===== src/rtl/ifetch_ctrl.sv =====
// Instruction-fetch controller: turns the registered PC into imem word reads
// and hands fetched instructions to decode over a valid/ready handshake.
module ifetch_ctrl #(
    parameter logic [31:0] PC_BASE = 32'h0040_0000,
    parameter int          ADDR_W  = 10,
    parameter int          TIMEOUT = 255
) (
    input  logic              clk,
    input  logic              rst,
    input  logic [31:0]       pc,
    output logic              pc_ena,
    input  logic              flush,
    output logic              imem_req,
    output logic [ADDR_W-1:0] imem_addr,
    input  logic              imem_ack,
    input  logic [31:0]       imem_rdata,
    output logic [31:0]       inst,
    output logic [31:0]       inst_pc,
    output logic              inst_valid,
    input  logic              inst_ready,
    output logic              addr_err,
    output logic              fetch_err
);

    localparam logic [2:0] S_IDLE = 3'd0;
    localparam logic [2:0] S_WAIT = 3'd1;
    localparam logic [2:0] S_HOLD = 3'd2;
    localparam logic [2:0] S_ADV  = 3'd3;
    localparam logic [2:0] S_ERR  = 3'd4;

    localparam logic [15:0] TIMEOUT_LAST = 16'(TIMEOUT - 1);

    logic [2:0]  state;
    logic [15:0] count;
    logic        drop;
    logic [31:0] req_pc;
    logic [31:0] idx;
    logic        pc_ok;

    // Range check uses the full 32-bit word index before it is truncated to ADDR_W.
    assign idx   = (pc - PC_BASE) >> 2;
    assign pc_ok = (pc[1:0] == 2'b00) && (pc >= PC_BASE) && ((idx >> ADDR_W) == 32'd0);

    always_ff @(posedge clk or posedge rst) begin
        if (rst) begin
            state      <= S_IDLE;
            count      <= '0;
            drop       <= 1'b0;
            req_pc     <= '0;
            pc_ena     <= 1'b0;
            imem_req   <= 1'b0;
            imem_addr  <= '0;
            inst       <= '0;
            inst_pc    <= '0;
            inst_valid <= 1'b0;
            addr_err   <= 1'b0;
            fetch_err  <= 1'b0;
        end else begin
            case (state)
                S_IDLE: begin
                    if (pc_ok) begin
                        imem_req  <= 1'b1;
                        imem_addr <= idx[ADDR_W-1:0];
                        req_pc    <= pc;
                        count     <= '0;
                        state     <= S_WAIT;
                    end else begin
                        addr_err <= 1'b1;
                        state    <= S_ERR;
                    end
                end
                S_WAIT: begin
                    // A flush arriving on the same edge as the ack also discards the data.
                    if (imem_ack) begin
                        imem_req <= 1'b0;
                        if (drop || flush) begin
                            drop   <= 1'b0;
                            pc_ena <= 1'b1;
                            state  <= S_ADV;
                        end else begin
                            inst       <= imem_rdata;
                            inst_pc    <= req_pc;
                            inst_valid <= 1'b1;
                            state      <= S_HOLD;
                        end
                    end else if (count == TIMEOUT_LAST) begin
                        imem_req  <= 1'b0;
                        fetch_err <= 1'b1;
                        drop      <= 1'b0;
                        state     <= S_ERR;
                    end else begin
                        count <= count + 16'd1;
                        if (flush) begin
                            drop <= 1'b1;
                        end
                    end
                end
                S_HOLD: begin
                    if (flush || inst_ready) begin
                        inst_valid <= 1'b0;
                        pc_ena     <= 1'b1;
                        state      <= S_ADV;
                    end
                end
                S_ADV: begin
                    pc_ena <= 1'b0;
                    state  <= S_IDLE;
                end
                S_ERR: begin
                    if (flush) begin
                        addr_err  <= 1'b0;
                        fetch_err <= 1'b0;
                        pc_ena    <= 1'b1;
                        state     <= S_ADV;
                    end
                end
                default: state <= S_IDLE;
            endcase
        end
    end

endmodule


===== config.mk =====
export PLATFORM = asap7
export DESIGN_NAME = ifetch_ctrl
export DESIGN_NICKNAME = d
export VERILOG_FILES = /design/src/rtl/ifetch_ctrl.sv
export SDC_FILE = /design/constraint.sdc
export NUM_CORES = 1
export LEC_CHECK = 0
export BUFFER_PORTS_ARGS = -buffer_cell BUFx2_ASAP7_75t_R
export CORE_ASPECT_RATIO = 1.5
export CORE_UTILIZATION = 30
export CORNER = TC
export CTS_CLUSTER_SIZE = 8
export DETAILED_ROUTE_END_ITERATION = 16
export SLEW_MARGIN = 20
export SYNTH_ARGS = -nofsm -noshare
export SYNTH_HDL_FRONTEND = slang
export SYNTH_SLANG_ARGS = --single-unit
export TNS_END_PERCENT = 5

===== constraint.sdc =====
# times in ps, capacitances in fF
create_clock -name clk -period 750 [get_ports clk]
set_input_delay 187.5 -clock clk [delete_from_list [all_inputs] [get_ports clk]]
set_output_delay 187.5 -clock clk [all_outputs]
set_load 2 [all_outputs]

# == Word level (Yosys, flattened, before mapping) ==
# Cells that the tools add are included.
# W data, S select, Z words.
# classes
n_addsub,2
multipliers,0
n_div,0
magnitude_cmp,1
eq_ne,17
n_shift,0
n_mux,33
n_bitwise,1
n_reduce_logical,23
# ops
operator,count
$mux W16,3
$ge A32 B23 Y1 const B,1
$logic_not A32 Y1,1
$pmux W16 S2,1
$sub A32 B23 Y32 const B,1
$ne A2 B2 Y1 const B,10
$mux W1,18
$add A16 B1 Y16 const B,1
$eq A16 B8 Y1 const B,1
$mux W3,5
$reduce_and A3 Y1,5
$pmux W3 S4,1
$reduce_and A4 Y1,3
$pmux W1 S2,4
$reduce_bool A2 Y1,4
$eq A3 B2 Y1 const B,2
$reduce_and A5 Y1,1
$pmux W1 S4,1
$reduce_bool A4 Y1,1
$eq A3 B1 Y1 const B,1
$eq A3 B3 Y1 const B,1
$logic_not A3 Y1,1
$ne A3 B3 Y1 const B,1
$reduce_bool A3 Y1,1
6 further kinds,8
# totals
ff_bits,131
latch_bits,0
mem_bits_rw,0
mem_bits_ro,0
in_bits,69
output_inout_bits,79
wordCells,89
mem_count,0

# == Longest topological paths before layout ==
# Gate-level depths: netlist (run 1).
# depth
depth_word,5
ltp_mapped,8
ltp_nobuf,5

# == Worst setup path after synthesis (run 1) ==
# No wires, ideal clock.
# synth_path
kind,in2reg
from,input pc[19]
to,register imem_addr[0]
setup_time_ps,18.8
arrival_time_ps,398.1
required_time_ps,731.2
slack_ps,333.1
stages,7
n_path_buf,2
cell_sequence,OR4x1 OR5x1 OR5x1 BUFx6f BUFx6f NAND2x1 OA21x2
# synth_via
elab_chain_cells,4
word_cells_on_any_way,6
classes_between,add/sub: 1; order compare: 1; reduce/logical: 4
# synth_lines
item,line_no,rtl
from (decl),10,"input logic [31:0] pc,"
$sub A32 B23 Y32 or $ge A32 B23 Y1 (tied branches),"41, 42",
$logic_not A32 Y1 or $logic_and A1 B1 Y1 (tied branches),42,assign pc_ok = (pc[1:0] == 2'b00) && (pc >= PC_BASE) && ((idx >> ADDR_W) == 32'd0);
$logic_and A1 B1 Y1 (*),42,
$reduce_and A2 Y1 (no line) (*),--,
to (signal assigned),63,imem_addr <= idx[ADDR_W-1:0];
to (decl),14,"output logic [ADDR_W-1:0] imem_addr,"
# Every way passes the cells marked *; elsewhere a longest branch is shown, timed or not.
# A chain may end at the register's enable or synchronous reset.

# == Final worst setup path (run 1) ==
# layout_path
from,input pc[19]
to,register imem_addr[4]
# The elaborated chain is that of the path after synthesis.

==> results of run 1 <==
[worst register-to-register path: stages, from the launching register on]
cell and delay (ps):
DFFASRHQNx1 80, AND2x2 37, NAND2x1 16, OR5x1 92
BUFx3 64, NAND2x1 27, OA21x2 24
[cell families after synthesis]
| kind of cell | after synthesis | synth area share |
|---|---|---|
| buffers and inverters | 135 | 0.0915 |
| and+or+nand+nor | 124 | 0.141 |
| xor gates and xnor gates | 4 | 0.00796 |
| DFF | 121 | 0.569 |
| other | 1 | 0.000542 |
| AOI/OAI and AO/OA | 151 | 0.191 |
[cell usage after synthesis (4+ instances only)]
cell type    number
INVx1            95
OA211x2           6
OR3x1            15
DFFASRHQNx1     121
NAND2x1          18
OR4x1            14
OAI21x1           9
NOR2x1           28
OA21x2           56
AOI21x1          26
AND2x2            7
BUFx3             6
AND3x1           30
AO21x1           50
OR2x2             4
BUFx2            30
[where the power goes]
part           internal (mW)  switching [mW]
Combinational          0.126           0.135
Clock                  0.136          0.0812
Sequential             0.244          0.0260
[flip-flops by register name, summed over array words and instances (netlist names)]
signal	flops
inst_valid	1
req_pc	23
state	3
inst_pc	32
pc_ena	1
imem_addr	9
fetch_err	1
count	16
drop	1
addr_err	1
inst	32
imem_req	1
[per-stage QoR]
step                worst slack (ps)  total power [mW]  hold WS (ps)  utilization
global route                     316             0.776          58.0        0.390
detailed placement               242             0.537          56.1        0.370
CTS                              324             0.754          56.2        0.390
global placement                 247             0.536          57.1        0.369
finish                           320             0.749          55.2        0.390
floorplan                        238             0.477          53.0            -
[routing by layer]
layer	part of all wire	wire length [µm]	track usage
M3	0.47	804	0.118
M4	0.092	156	0.0201
M6	0	0	0
M5	0.074	126	0.0317
M2	0.36	605	0.134
M7	0	0	0
[final timing paths]
kind                       depth (start not counted)  slack (ps)       start      endpoint
max                                                7         320      pc[19]  imem_addr[4]
min                                                1          55  req_pc[22]    req_pc[22]
max reg2reg                                        6         390    state[0]  imem_addr[4]
min reg2reg                                        1          55  req_pc[22]    req_pc[22]
max in group asynchronous                          3         470         rst   inst_pc[14]
min in group asynchronous                          2         138         rst   inst_pc[16]
[layout make-up]
cell class / count / share of cell area
Timing Repair Buffer: 154 / 0.111
Clock buffer: 25 / 0.0467
Sequential cell: 121 / 0.441
Tap cell: 148 / 0.0415
Clock inverter: 7 / 0.00602
Multi-Input combinational cell: 279 / 0.263
Tie cell: 121 / 0.0509
Inverter: 96 / 0.0409
[cell usage in the layout, fill, tap and decap left out, types with 2 or more instances in the layout]
master / instances
BUFx2: 147
OA21x2: 56
AND3x1: 30
NOR2x1: 28
NAND2x1: 18
INVx3: 5
OR4x1: 14
OAI21x1: 9
AO21x1: 50
BUFx8: 5
XOR2x2: 3
BUFx10: 19
AND2x2: 7
BUFx3: 4
OR3x1: 15
OR5x1: 2
AND4x1: 3
TIEHIx1: 121
DFFASRHQNx1: 121
INVx1: 94
NAND3x1: 2
OA211x2: 6
BUFx6f: 3
OR2x2: 4
INVx5: 2
AOI21x1: 26
AO21x2: 2
==> run_results.csv, run 1 <==
group,metric,value,unit
floorplanning,die_w,15.4,µm
floorplanning,die_height,22.1,µm
sta,final.period_utilization,0.573,
min_path,worst_hold_path_type,"reg -> reg",
global_routing,grt_first_pass_wirelength,2620,µm
place,post-place-cells,919,
logic_synthesis,synth_warnings,1,
clock_network,tritoncts,"built",
layout,multiInputGateArea,27.3,µm²
worst_setup_path,worst_path_largest_cell_delay,83,ps
layout,layout-drive-gt1-share,0.333,
drt,initialDrtViolationCount,195,
layout,seq_area,45.9,µm²
global_routing,globalRouteOverflowTotal,0,
logic_synthesis,ys_seq_elements,121,
logic_synthesis,avgSynthCellArea,0.150,µm²
logic_synthesis,synth_top_cell_by_area,"DFFASRHQNx1",
global_routing,grtUsageTotal,0.0614,
clock_network,cts_htree_levels,4,
worst_setup_path,critPathArrivalTime,488,ps
outcome,result_of_the_run,"complete, no violations",
clock_network,postCtsHoldBufs,0,
logic_synthesis,syn_inst,536,
drt,vias_per_cell,5.99,
logic_synthesis,synth.yosys.seq_area_share,0.569,
clock_network,post-cts-setup-buffers,0,
drt,detailroute.via_count,5694,
drt,postRouteAntennaNets,0,
worst_setup_path,path_common_cell,"OR5x1",
layout,nets,859,
logic_synthesis,fraction_of_post_synthesis_cell_area_in_the_top_cell_type_by_area,0.569,
sta,min_period,430,ps
drt,post_route_drc,0,
worst_setup_path,slowest_stage,"OR5x1",
sta,finalHoldViolations,0,
logic_synthesis,synth.area.top_cells,"DFFASRHQNx1, OA21x2, AO21x1",
clock_network,root_buffer,"BUFx4",
job,drv.max_cap_violation_count,0,
drt,drt-pass1-iter-count,4,
power,ir_worst_vdd,1.68,mV
worst_setup_path,crit_required,809,ps
worst_setup_path,cp-start-kind,"primary input",
sta,rsz0062_at_grt,"false",
layout,layout.cells.non_filler,951,
logic_synthesis,netlist_area_pre_place,80.6,µm²
clock_network,cts-root-to-sink-buffers,2,
sta,timing_worst_slew_pin_value,242,ps
global_routing,via_count_of_the_first_global_routing_pass,5244,
floorplanning,placementRows,74,
place,port_buffers,147,
global_routing,grt_max_degree,68,
clock_network,clk_transition_reported_paths,14,ps
layout,synthToLayoutAreaGrowth,29.1,%
sta,skew,5.93,ps
floorplanning,io-pin-count,148,
drt,wire_per_inst,1.78,µm
clock_network,clk_latency,85,ps
drt,routed_wirelength,1690,µm
worst_setup_path,crit_type,"in -> reg",
clock_network,clock-sinks,121,
layout,final.fill_count,1336,
sta,finalSetupTns,0,ps
logic_synthesis,async_flop_share,1.00,
floorplanning,floorplan.die_area,340,µm²
sta,setup_violations,0,
worst_setup_path,worst-path-max-fanout,24,
worst_setup_path,cp-end-kind,"flop",
sta,timing_max_transition_violations_final,0,
floorplanning,floorplan.initialDensity,0.303,
floorplanning,fp.coreArea,266,µm²
logic_synthesis,synthDistinctLibCells,28,
layout,finished_cell_area,104,µm²
sta,slew_headroom,0.243,
logic_synthesis,synth-main-ff-cell,"DFFASRHQNx1",
clock_network,cts_repair_resize_count,0,
worst_setup_path,worstPathCellList,"BUFx2, OR4x1, OR5x1, OR5x1, BUFx3, NAND2x1, OA21x2",
worst_setup_path,cp_top_family,"simple AND/OR/NAND/NOR gates",
clock_network,cts_made_buffers,17,
power,leakage,75.5,nW
place,dp.final_hpwl,1180,µm
power,power_density_of_the_placed_cells,7200,nW/µm²
worst_setup_path,cp_num_buf_inv,2,
place,instance_area_after_placement,98.6,µm²
place,gp_congestion,0.547,
sta,achievable-frequency,2.33,GHz
layout,antenna-diode-count,0,
No activity file was read; power rests on OpenSTA's default activity.
==> run 2, diff against run 1 <==
- clock period: 750 -> 360 ps (I/O delays scaled with it)
==> run_results.csv, run 2 (synthesis results as in run 1) <==
group,metric,value,unit
outcome,result_of_the_run,"complete, no violations",
drt,detailroute.wirelength.m4,151,µm
layout,antenna-diode-count,0,
clock_network,root_buffer,"BUFx4",
sta,skew,5.80,ps
worst_setup_path,crit_required,436,ps
worst_setup_path,crit_type,"reg -> reg",
sta,finalHoldViolations,0,
sta,timing_max_transition_violations_final,0,
place,port_buffers,147,
floorplanning,io-pin-count,148,
floorplanning,floorplan.initialDensity,0.303,
clock_network,cts_htree_levels,4,
global_routing,grtUsageTotal,0.0647,
min_path,min_from,"imem_rdata[2]",
clock_network,post-cts-setup-buffers,0,
sta,finalSetupTns,0,ps
drt,postRouteAntennaNets,0,
global_routing,globalRouteOverflowTotal,0,
sta,hold_slack,28.2,ps
clock_network,cts_made_buffers,17,
clock_network,tritoncts,"built",
worst_setup_path,cp-end-kind,"flop",
layout,mostFrequentLayoutCell,"BUFx2",
clock_network,cts-root-to-sink-buffers,2,
worst_setup_path,critPathArrivalTime,385,ps
layout,finished_cell_area,105,µm²
floorplanning,floorplan.die_area,340,µm²
sta,rsz0062_at_grt,"false",
drt,detailroute.via_count,5613,
min_path,hold-path-cell-count,2,
drt,wl_m2,638,µm
worst_setup_path,worst-path-max-fanout,8,
place,instance_area_after_placement,99.6,µm²
layout,nets,867,
floorplanning,placementRows,74,
place,dp.final_hpwl,1220,µm
sta,final.period_utilization,0.860,
drt,wire_per_inst,1.81,µm
drt,detailroute.wirelength.m3,834,µm
sta,timing_worst_slew_pin_value,139,ps
worst_setup_path,critical_register_to_register_path_endpoint,"count[15]",
global_routing,grt_first_pass_wirelength,2750,µm
sta,achievable-frequency,3.23,GHz
drt,post_route_drc,0,
worst_setup_path,worstReg2RegStart,"count[0]",
layout,layout-drive-gt1-share,0.339,
clock_network,cts_repair_resize_count,0,
floorplanning,die_height,22.1,µm
floorplanning,fp.coreArea,266,µm²
floorplanning,die_w,15.4,µm
power,power_density_of_the_placed_cells,14900,nW/µm²
clock_network,clk_transition_reported_paths,15,ps
min_path,min_delay_worst_endpoint,"inst[2]",
layout,mostFrequentLayoutCells,"BUFx2, DFFASRHQNx1, TIEHIx1, INVx1, OA21x2",
layout,final.fill_count,1384,
clock_network,clk_latency,85,ps
layout,synthToLayoutAreaGrowth,30.1,%
layout,layout.cells.non_filler,959,
drt,routed_wirelength,1740,µm
worst_setup_path,r2r_setup_slack,50,ps
sta,setup_violations,0,
clock_network,clock-sinks,121,
power,ir_worst_vdd,3.74,mV
layout,layout_top_registers,"inst: 32 flops, inst_pc: 32 flops, req_pc: 23 flops",
sta,slew_headroom,0.567,
drt,drt-pass1-iter-count,3,
worst_setup_path,cp-start-kind,"flop",
clock_network,postCtsHoldBufs,0,
min_path,worst_hold_path_type,"in -> reg",
worst_setup_path,worstRegToRegCells,5,
drt,initialDrtViolationCount,142,
power,leakage,77.3,nW
global_routing,grt_max_degree,47,
sta,min_period,310,ps
drt,vias_per_cell,5.85,
job,drv.max_cap_violation_count,0,
place,post-place-cells,927,
place,pre_cts_slack,5.56,ps
layout,multiInputGateArea,27.3,µm²
sta,timing.final.ws_setup,50.4,ps
global_routing,via_count_of_the_first_global_routing_pass,5366,
layout,seq_area,45.9,µm²
place,gp_congestion,0.552,
-- run 2: cell count changes in the layout (fill, tap and decap cells not counted) --
cell and delta:
INVx5 -1, BUFx10 +2, BUFx6f +3, BUFx8 -2, BUFx3 +4, INVx6 -1
INVx4 +2, INVx3 +1
-- run 2: final cells by class --
type / instances / share of cell area
clock buffers: 24 / 0.0449
multi-input cells: 279 / 0.261
tie cells: 121 / 0.0504
flip-flops and latches: 121 / 0.437
well taps: 148 / 0.0411
clock inverters: 8 / 0.00625
repair buffers: 162 / 0.119
inverters: 96 / 0.0406
-- run 2: worst max path at each step --
stage | startpoint | to | slack [ps] | cells after the start
after detailed placement | pc[19] | imem_addr[2] | 6 | 7
after global routing | count[0] | count[15] | 42 | 5
final | count[0] | count[15] | 50 | 5
after floorplan | pc[19] | imem_addr[0] | 41 | 7
after CTS | count[0] | count[15] | 52 | 5
after global placement | pc[19] | imem_addr[2] | 7 | 7
-- run 2: report_power, final --
group / switching, mW / total [mW] / internal (mW)
sequential: 0.0517 / 0.560 / 0.509
clock: 0.171 / 0.448 / 0.277
combinational: 0.288 / 0.560 / 0.272
total: 0.510 / 1.57 / 1.06
-- run 2: critical path: stages, from the launching register on --
cell         delay, ps
DFFASRHQNx1         83
OR4x1               67
OR4x1               56
OR3x1               38
OA211x2             33
AO21x1              23
-- run 2: stage by stage --
stage | power (mW) | util
after floorplan | 0.991 | -
after global placement | 1.13 | 0.374
after detailed placement | 1.13 | 0.374
after CTS | 1.58 | 0.394
after global routing | 1.63 | 0.394
final | 1.57 | 0.394
-- run 2: routing by layer --
layer	vias to the layer above	part of all wire	track usage
M5	2	0.065	0.0335
M7	-	0	0
M2	3100	0.37	0.141
M4	103	0.087	0.0217
M1	2136	-	-
M6	0	0	0
M3	272	0.48	0.124
==> run 3, diff against run 2 <==
- CTS_BUF_LIST: unset -> BUFx4_ASAP7_75t_R BUFx8_ASAP7_75t_R BUFx16f_ASAP7_75t_R
- SKIP_LAST_GASP: unset -> 1
==> run_results.csv, run 3 (synthesis results as in run 1) <==
group,metric,value,unit
outcome,result_of_the_run,"complete, no violations",
power,ir_worst_vdd,3.95,mV
sta,min_period,310,ps
sta,timing_worst_slew_pin_value,141,ps
clock_network,root_buffer,"BUFx4",
global_routing,globalRouteOverflowTotal,0,
worst_setup_path,critical_register_to_register_path_endpoint,"count[15]",
drt,vias_per_cell,5.87,
sta,setup_violations,0,
min_path,min_delay_worst_endpoint,"inst[4]",
layout,synthToLayoutAreaGrowth,32.2,%
worst_setup_path,cp-start-kind,"flop",
global_routing,grt_first_pass_wirelength,2740,µm
sta,skew,6.70,ps
min_path,min_from,"imem_rdata[4]",
sta,achievable-frequency,3.22,GHz
clock_network,tritoncts,"built",
layout,mostFrequentLayoutCell,"BUFx2",
sta,timing_max_transition_violations_final,0,
sta,finalHoldViolations,0,
drt,postRouteAntennaNets,0,
floorplanning,floorplan.initialDensity,0.303,
sta,finalSetupTns,0,ps
floorplanning,die_w,15.4,µm
sta,rsz0062_at_grt,"false",
drt,drt-pass1-iter-count,3,
floorplanning,floorplan.die_area,340,µm²
global_routing,via_count_of_the_first_global_routing_pass,5382,
min_path,hold-path-cell-count,2,
place,port_buffers,147,
worst_setup_path,critPathArrivalTime,406,ps
clock_network,clk_transition_reported_paths,14,ps
worst_setup_path,worstRegToRegCells,5,
global_routing,grt_max_degree,47,
floorplanning,io-pin-count,148,
floorplanning,die_height,22.1,µm
sta,slew_headroom,0.559,
worst_setup_path,r2r_setup_slack,50,ps
clock_network,post-cts-setup-buffers,0,
drt,initialDrtViolationCount,143,
clock_network,cts-root-to-sink-buffers,2,
clock_network,clk_latency,107,ps
worst_setup_path,worstReg2RegStart,"count[0]",
drt,detailroute.via_count,5657,
layout,antenna-diode-count,0,
place,dp.final_hpwl,1220,µm
worst_setup_path,crit_type,"reg -> reg",
drt,post_route_drc,0,
worst_setup_path,worst-path-max-fanout,8,
drt,routed_wirelength,1740,µm
layout,layout_top_registers,"inst: 32 flops, inst_pc: 32 flops, req_pc: 23 flops",
clock_network,cts_made_buffers,17,
layout,nets,872,
layout,final.fill_count,1380,
sta,final.period_utilization,0.862,
floorplanning,placementRows,74,
layout,layout-drive-gt1-share,0.343,
power,power_density_of_the_placed_cells,15700,nW/µm²
clock_network,cts_repair_resize_count,0,
power,post-layout-total-power,1.67,mW
layout,mostFrequentLayoutCells,"BUFx2, DFFASRHQNx1, TIEHIx1, INVx1, OA21x2",
job,drv.max_cap_violation_count,0,
power,leakage,79.9,nW
worst_setup_path,cp-end-kind,"flop",
global_routing,grtUsageTotal,0.0643,
floorplanning,fp.coreArea,266,µm²
clock_network,clock-sinks,121,
drt,wire_per_inst,1.80,µm
clock_network,cts_htree_levels,4,
place,gp_congestion,0.552,
min_path,worst_hold_path_type,"in -> reg",
worst_setup_path,crit_required,456,ps
run 3: cell count changes in the layout (fill, tap and decap cells not counted), sizes merged:
cell	previous run	this run
BUF	186	187
INV	104	108
run 3: per-stage QoR:
stage               setup WS, ps  cell area, µm²  hold WS (ps)  std cells   util
finish                      49.7             107          5.84        964  0.400
global route                42.4             107         0.133        964  0.400
CTS                         51.5             106          1.13        959  0.399
detailed placement          5.56            99.6          55.9        927  0.374
global placement            7.25            99.6          55.7        927  0.374
floorplan                   40.6            85.9          53.0        656      -
run 3: worst max-delay path, stage by stage, from the launching register on:
cell,delay [ps]
DFFASRHQNx1,83
OR4x1,66
OR4x1,56
OR3x1,38
OA211x2,33
AO21x1,23
run 3: worst max-delay path by stage:
stage	end	slack (ps)	startpoint
floorplan	imem_addr[0]	41	pc[19]
global placement	imem_addr[2]	7	pc[19]
detailed placement	imem_addr[2]	6	pc[19]
CTS	count[15]	52	count[0]
global route	count[15]	42	count[0]
finish	count[15]	50	count[0]
run 3: power breakdown:
group          switching (mW)  internal [mW]  total (mW)
combinational           0.288          0.273       0.561
sequential             0.0514          0.509       0.560
clock                   0.195          0.354       0.549
total                   0.534           1.14        1.67
run 3: cell type report:
type,instances,area (µm²),area share
flip-flops and latches,121,45.9,0.430
multi-input cells,279,27.3,0.256
repair buffers,167,12.9,0.121
clock buffers,20,5.76,0.0540
tie cells,121,5.29,0.0497
well taps,148,4.32,0.0405
inverters,96,4.26,0.0399
clock inverters,12,0.889,0.00834
run 3: layer usage:
| layer | part of all wire | wire (µm) | vias up | GRT usage |
|---|---|---|---|---|
| M7 | 0 | 0 | - | 0 |
| M6 | 0 | 0 | 0 | 0 |
| M5 | 0.059 | 103 | 0 | 0.0307 |
| M4 | 0.089 | 155 | 102 | 0.0212 |
| M3 | 0.49 | 844 | 273 | 0.125 |
| M2 | 0.36 | 632 | 3136 | 0.141 |
| M1 | - | - | 2146 | - |
run 3: timing repair:
action	CTS	global route
hold buffers	0	5
setup endpoints to repair	0	0
hold endpoints to repair	0	5
